--- src/rtl/icache_pkg.sv ---
// Shared types and address helpers for the instruction-cache responder.
package icache_pkg;

  typedef enum logic [1:0] {S_IDLE, S_REFILL, S_RESP} state_t;

  localparam int LINE_BYTES     = 16;
  localparam int WORDS_PER_LINE = 4;

  typedef logic [WORDS_PER_LINE-1:0][31:0] line_t;

  // Results are 32 bits wide; callers truncate to IDX_W / TAG_W.
  function automatic logic [31:0] idx_of(input logic [31:0] pc, input int idx_w);
    return (pc >> 4) & ((32'd1 << idx_w) - 32'd1);
  endfunction

  function automatic logic [31:0] tag_of(input logic [31:0] pc, input int idx_w);
    return pc >> (4 + idx_w);
  endfunction

endpackage

--- src/rtl/icache_array.sv ---
// Direct-mapped tag/valid/data store: one combinational read port and one
// line-write port with a per-word enable for refill beats.
module icache_array
  import icache_pkg::*;
#(
  parameter int NUM_LINES = 16,
  parameter int IDX_W     = $clog2(NUM_LINES),
  parameter int TAG_W     = 32 - 4 - IDX_W
) (
  input  logic                      clk,
  input  logic                      rst,
  input  logic [IDX_W-1:0]          i_rd_idx,
  output logic                      o_rd_valid,
  output logic [TAG_W-1:0]          o_rd_tag,
  output line_t                     o_rd_line,
  input  logic [IDX_W-1:0]          i_wr_idx,
  input  logic [WORDS_PER_LINE-1:0] i_wr_word_en,
  input  logic [31:0]               i_wr_data,
  input  logic                      i_wr_tag_en,
  input  logic [TAG_W-1:0]          i_wr_tag
);

  logic [NUM_LINES-1:0] r_valid;
  logic [TAG_W-1:0]     r_tag  [NUM_LINES];
  line_t                r_data [NUM_LINES];

  always_ff @(posedge clk or posedge rst) begin
    if (rst) begin
      r_valid <= '0;
    end else if (i_wr_tag_en) begin
      r_valid[i_wr_idx] <= 1'b1;
    end
  end

  // Tags and data need no reset: nothing reads them while the valid bit is clear.
  always_ff @(posedge clk) begin
    if (i_wr_tag_en) begin
      r_tag[i_wr_idx] <= i_wr_tag;
    end
    for (int w = 0; w < WORDS_PER_LINE; w++) begin
      if (i_wr_word_en[w]) begin
        r_data[i_wr_idx][w] <= i_wr_data;
      end
    end
  end

  assign o_rd_valid = r_valid[i_rd_idx];
  assign o_rd_tag   = r_tag[i_rd_idx];
  assign o_rd_line  = r_data[i_rd_idx];

endmodule

--- src/rtl/icache_responder.sv ---
// Cache side of the fetch-queue / I-cache interface: 1-cycle hits, 4-beat
// refills on a miss, and abort handling that never corrupts the array.
module icache_responder
  import icache_pkg::*;
#(
  parameter int NUM_LINES = 16,
  parameter int IDX_W     = $clog2(NUM_LINES),
  parameter int TAG_W     = 32 - 4 - IDX_W
) (
  input  logic         clk,
  input  logic         rst,
  input  logic [31:0]  pc_in,
  input  logic         cache_rd_en,
  input  logic         cache_abort,
  output logic [127:0] dout,
  output logic         dout_valid,
  output logic         mem_req,
  output logic [31:0]  mem_addr,
  input  logic [31:0]  mem_rdata,
  input  logic         mem_rvalid
);

  state_t      r_state, w_state_nxt;
  logic [31:0] r_req_pc;
  logic [1:0]  r_beat;
  logic        r_abort;
  logic        r_mem_req;
  logic [31:0] r_mem_addr;
  line_t       r_dout;
  logic        r_dout_valid;

  logic [IDX_W-1:0]          w_rd_idx, w_req_idx;
  logic [TAG_W-1:0]          w_pc_tag, w_req_tag, w_rd_tag;
  logic                      w_rd_valid, w_hit;
  line_t                     w_rd_line, w_fill_line;
  logic                      w_accept, w_fill_beat, w_fill_last, w_aborted;
  logic [WORDS_PER_LINE-1:0] w_wr_word_en;

  assign w_req_idx = IDX_W'(idx_of(r_req_pc, IDX_W));
  assign w_req_tag = TAG_W'(tag_of(r_req_pc, IDX_W));
  assign w_pc_tag  = TAG_W'(tag_of(pc_in, IDX_W));
  assign w_rd_idx  = (r_state == S_IDLE) ? IDX_W'(idx_of(pc_in, IDX_W)) : w_req_idx;
  assign w_hit     = w_rd_valid && (w_rd_tag == w_pc_tag);
  assign w_aborted = r_abort | cache_abort;

  icache_array #(.NUM_LINES(NUM_LINES), .IDX_W(IDX_W), .TAG_W(TAG_W)) u_array (
    .clk         (clk),
    .rst         (rst),
    .i_rd_idx    (w_rd_idx),
    .o_rd_valid  (w_rd_valid),
    .o_rd_tag    (w_rd_tag),
    .o_rd_line   (w_rd_line),
    .i_wr_idx    (w_req_idx),
    .i_wr_word_en(w_wr_word_en),
    .i_wr_data   (mem_rdata),
    .i_wr_tag_en (w_fill_last),
    .i_wr_tag    (w_req_tag)
  );

  always_ff @(posedge clk or posedge rst) begin
    if (rst) r_state <= S_IDLE;
    else     r_state <= w_state_nxt;
  end

  always_comb begin
    w_state_nxt = r_state;
    w_accept    = 1'b0;
    w_fill_beat = 1'b0;
    w_fill_last = 1'b0;
    case (r_state)
      S_IDLE: begin
        if (cache_rd_en) begin
          w_accept = 1'b1;
          if (!w_hit) w_state_nxt = S_REFILL;
        end
      end
      S_REFILL: begin
        if (mem_rvalid) begin
          w_fill_beat = 1'b1;
          if (r_beat == 2'd3) begin
            w_fill_last = 1'b1;
            w_state_nxt = w_aborted ? S_IDLE : S_RESP;
          end
        end
      end
      S_RESP:  w_state_nxt = S_IDLE;
      default: w_state_nxt = S_IDLE;
    endcase
  end

  assign w_wr_word_en = w_fill_beat ? (WORDS_PER_LINE'(1) << r_beat) : '0;

  // Words 0..2 are already in the array by the last beat; word 3 bypasses it.
  always_comb begin
    w_fill_line    = w_rd_line;
    w_fill_line[3] = mem_rdata;
  end

  always_ff @(posedge clk or posedge rst) begin
    if (rst) begin
      r_req_pc     <= '0;
      r_beat       <= '0;
      r_abort      <= 1'b0;
      r_mem_req    <= 1'b0;
      r_mem_addr   <= '0;
      r_dout       <= '0;
      r_dout_valid <= 1'b0;
    end else begin
      r_dout_valid <= 1'b0;
      if (w_accept) begin
        r_req_pc <= pc_in;
        if (w_hit) begin
          r_dout       <= w_rd_line;
          r_dout_valid <= 1'b1;
        end else begin
          r_mem_req  <= 1'b1;
          r_mem_addr <= {pc_in[31:4], 4'b0000};
        end
      end
      if (r_state == S_REFILL && cache_abort) r_abort <= 1'b1;
      if (w_fill_beat) begin
        r_mem_req <= 1'b0;
        r_beat    <= r_beat + 2'd1;
      end
      if (w_fill_last) begin
        r_dout       <= w_fill_line;
        r_dout_valid <= ~w_aborted;
        r_abort      <= 1'b0;
      end
    end
  end

  assign dout       = r_dout;
  assign dout_valid = r_dout_valid & ~cache_abort;
  assign mem_req    = r_mem_req;
  assign mem_addr   = r_mem_addr;

endmodule
--- config.mk ---
export PLATFORM = asap7
export DESIGN_NAME = icache_responder
export DESIGN_NICKNAME = d
export VERILOG_FILES = /design/src/rtl/icache_pkg.sv /design/src/rtl/icache_array.sv /design/src/rtl/icache_responder.sv
export SDC_FILE = /design/constraint.sdc
export NUM_CORES = 2
export LEC_CHECK = 0
export CAP_MARGIN = 40
export CORE_MARGIN = 0.75
export CORE_UTILIZATION = 30
export CORNER = BC
export CTS_CLUSTER_DIAMETER = 10
export DETAILED_ROUTE_END_ITERATION = 7
export DONT_BUFFER_PORTS = 1
export PLACE_DENSITY_LB_ADDON = 0.05
export SLEW_MARGIN = 10
export SYNTH_ARGS = -nofsm -noshare
export SYNTH_HDL_FRONTEND = slang
export SYNTH_SLANG_ARGS = --single-unit
--- constraint.sdc ---
# times in ps, capacitances in fF
create_clock -name clk -period 480 [get_ports clk]
set_clock_uncertainty 15 [all_clocks]
set_input_delay 0 -clock clk [delete_from_list [all_inputs] [get_ports clk]]
set_output_delay 0 -clock clk [all_outputs]
set_load 3 [all_outputs]
==> out/metrics.cfg <==
[critical_path]
worst_setup_path_start_kind = flop
crit_slowest_cell = OA211x2
startpoint = r_state[1]$_DFFE_PP0P_
reg2regPathDepth = 14
crit_fanout = 86
r2r_start = r_state[1]$_DFFE_PP0P_
cp.required_ps = 554
worst_ep_arrival_time_ps = 576
rr_endpoint = dout[71]$_DFFE_PP0P_
ff2ff_setup_slack_ps = -22
path_class = reg -> reg
crit_family = compound AO/OA/AOI/OAI gates
crit_chain = AND2x4 > BUFx6f > NAND2x2 > BUFx6f > NAND2x2 > BUFx6f > BUFx3 > BUFx6f > OA211x2 > AO21x1 > AO21x1 > AND2x2 > AO21x1 > OAI21x1
cp-end-kind = flop
slowest_delay_ps = 59
crit_top_cell = BUFx6f
cp.depth = 14
cp.buffers_inverters = 5

[timing]
period_needed_ps = 502.2
final-setup-viol-count = 138
timing.final.ws_setup_ps = -22.17
relSlewSlack = 0.1140
fmax_ghz = 1.991
final.period_utilization = 1.046
whs_ps = 11.08
slew_violations = 0
setup_total_negative_slack_ps = -1093
rsz0062_at_grt = true
hold_viol = 0
worst_pin_slew_ps = 283.5

[status]
status = complete, but fails checks
violations = negative setup slack

[die]
die_w_um = 78.49
ios = 231
die_area_um2 = 6161
rows = 284
coreArea_um2 = 5901
die_height_um = 78.49
start_util = 0.3014

[routing]
drtPass1Iterations = 6
totalWireLength_um = 65250
vias = 134700
post-route-drc-count = 0
ant_nets = 0
avgRoutedWirePerCell_um = 4.320
drtIter0Drc = 3419
routed_via_density = 8.916

[placed_design]
dp_hpwl_um = 39020
port_buffers = 0
placement.setup.worst_slack_ps = -32.45
placed_cell_area_um2 = 1778
routabilityCongestion = 0.5876

[grt]
grt_pass1_vias = 113900
grt.total_usage = 0.1209
grt_max_degree = 87
grt_pass1_wl_um = 87090
overflow = 0

[synthesis]
synth_warnings = 1
synthFlopType = DFFHQNx1
async_flop_share = 0.07844
syn_area_per_cell_um2 = 0.1310
syn-cell-area_um2 = 1778
ys_seq_elements = 2639
synth-seq-area-share = 0.4429
synth_cells = 13580
synthDistinctLibCells = 45

[cts]
clk_latency_ps = 110
clockBufferDepth = 4
clock-sinks = 2639
clk_pin_slew_ps = 14
htreeDepth = 4
cts-root-buf = BUFx16f
numCtsBuffers = 180
cts_tree = built

[pwr]
ir_drop_mv = 7.105
power.density_nw_per_um2 = 24820
leakagePower_nw = 1259

[cells_and_area]
synthToLayoutAreaGrowth_pct = 10.50
post-route-util = 0.3330
nNetsFinal = 14030
antenna_cells = 0
drive_above_1_share = 0.2278
finalInstanceArea_um2 = 1965
nFillCells = 26500

[min_path]
min_path_type = in -> reg
holdPathStages = 9
hold_end = dout[110]$_DFFE_PP0P_
worstHoldStart = pc_in[11]

[flow_run]
drv_cap = 0

[layer usage]
layer  up-vias  routed length (um)  GRT usage
M1       47650                   -          -
M2       78910               28420     0.3054
M3        7572               30250     0.2391
M4         549                5591    0.03100
M5           2                 995    0.01271
M6           0                   0          0
M7           -                   0          0
[power by group]
part / total (mW) / switching (mW) / leakage [nW] / internal [mW]
sequential: 17.7 / 2.76 / 351 / 14.9
clock: 9.41 / 3.56 / 101 / 5.85
combinational: 21.7 / 10.6 / 807 / 11.1
total: 48.8 / 16.9 / 1260 / 31.9
[tightest hold or removal path: stages]
cell and delay [ps]:
INVx1 7, AO32x1 19, AOI211x1 10, AND4x1 16, AND4x2 17, BUFx6f 13
BUFx6f 18, AO32x1 16, AO21x2 14
[stage by stage]
step,instances,power (mW)
floorplan,13790,34.75
global placement,13860,38.75
detailed placement,13870,38.78
CTS,15070,48.73
global route,15110,50.29
finish,15110,48.78
[worst max-delay path by stage]
stage / to / slack, ps
floorplan: dout[0]$_DFFE_PP0P_ / 73
global placement: dout[20]$_DFFE_PP0P_ / -27
detailed placement: dout[23]$_DFFE_PP0P_ / -32
CTS: dout[1]$_DFFE_PP0P_ / -14
global route: dout[24]$_DFFE_PP0P_ / -31
finish: dout[71]$_DFFE_PP0P_ / -22
[cells in the mapped netlist, drive strengths merged (48+ instances only)]
cell | number | area [um2]
OAI21 | 128 | 14.93
OR3 | 200 | 17.50
NAND2 | 102 | 9.215
OA211 | 339 | 39.54
INV | 200 | 8.748
DFFHQN | 2432 | 709.2
AO21 | 3323 | 291.1
AND3 | 1226 | 107.3
DFFASRHQN | 207 | 78.47
NOR2 | 2060 | 180.3
OA21 | 354 | 36.13
AOI21 | 397 | 46.31
AND2 | 458 | 40.12
OA33 | 48 | 6.998
BUF | 1544 | 114.2
AO221 | 351 | 51.18
[placed cells by master (no fill, tap or decap), drive strengths merged, types with 3 or more instances in the layout]
master / instances
INV: 248
AO31: 5
XNOR2: 7
OAI22: 5
DFFASRHQN: 207
OR5: 3
NAND3: 15
AO22: 6
TIELO: 4
AO33: 9
AOI211: 22
OA211: 339
NOR2: 2060
OA21: 354
AND4: 19
OA22: 14
XOR2: 3
TIEHI: 207
OR2: 16
CKINVDC: 24
AND2: 458
AO21: 3323
AO221: 351
OR4: 31
NAND2: 102
OAI21: 128
AOI21: 397
OA33: 48
AND3: 1226
DFFHQN: 2432
BUF: 1795
AO32: 33
AND5: 11
OR3: 200
[registers in the layout (all words and copies together) (netlist names)]
| signal | count |
|---|---|
| r_state | 2 |
| mem_addr | 28 |
| r_req_pc | 28 |
| mem_req | 1 |
| u_array.r_valid | 16 |
| u_array.r_data | 2048 |
| r_beat | 2 |
| dout | 128 |
| u_array.r_tag | 384 |
| r_dout_valid | 1 |
| r_abort | 1 |
[layout make-up]
type | count | area [um2] | area share
multi-input cells | 9191 | 869.2 | 0.4423
tie cells | 211 | 9.229 | 0.004697
well taps | 997 | 29.07 | 0.01479
clock inverters | 72 | 12.96 | 0.006596
clock buffers | 253 | 92.00 | 0.04682
flip-flops and latches | 2639 | 787.6 | 0.4008
repair buffers | 1542 | 156.2 | 0.07946
inverters | 200 | 8.806 | 0.004481
[cell families after synthesis]
group	synth area share
other cells	0.00004919
xor+xnor	0.0009018
buf+inv	0.06914
flops	0.4429
compound gates	0.2817
simple gates	0.2053
[what timing repair did]
item / 4_1_cts / 5_1_grt
hold endpoints to repair: 2681 / 6
setup endpoints to repair: 127 / 159
hold buffers: 845 / 7
setup buffers: 22 / 5
gates cloned: 5 / 9
pin swaps: 30 / 21
Note: power is estimated with default switching activity, not from simulation.
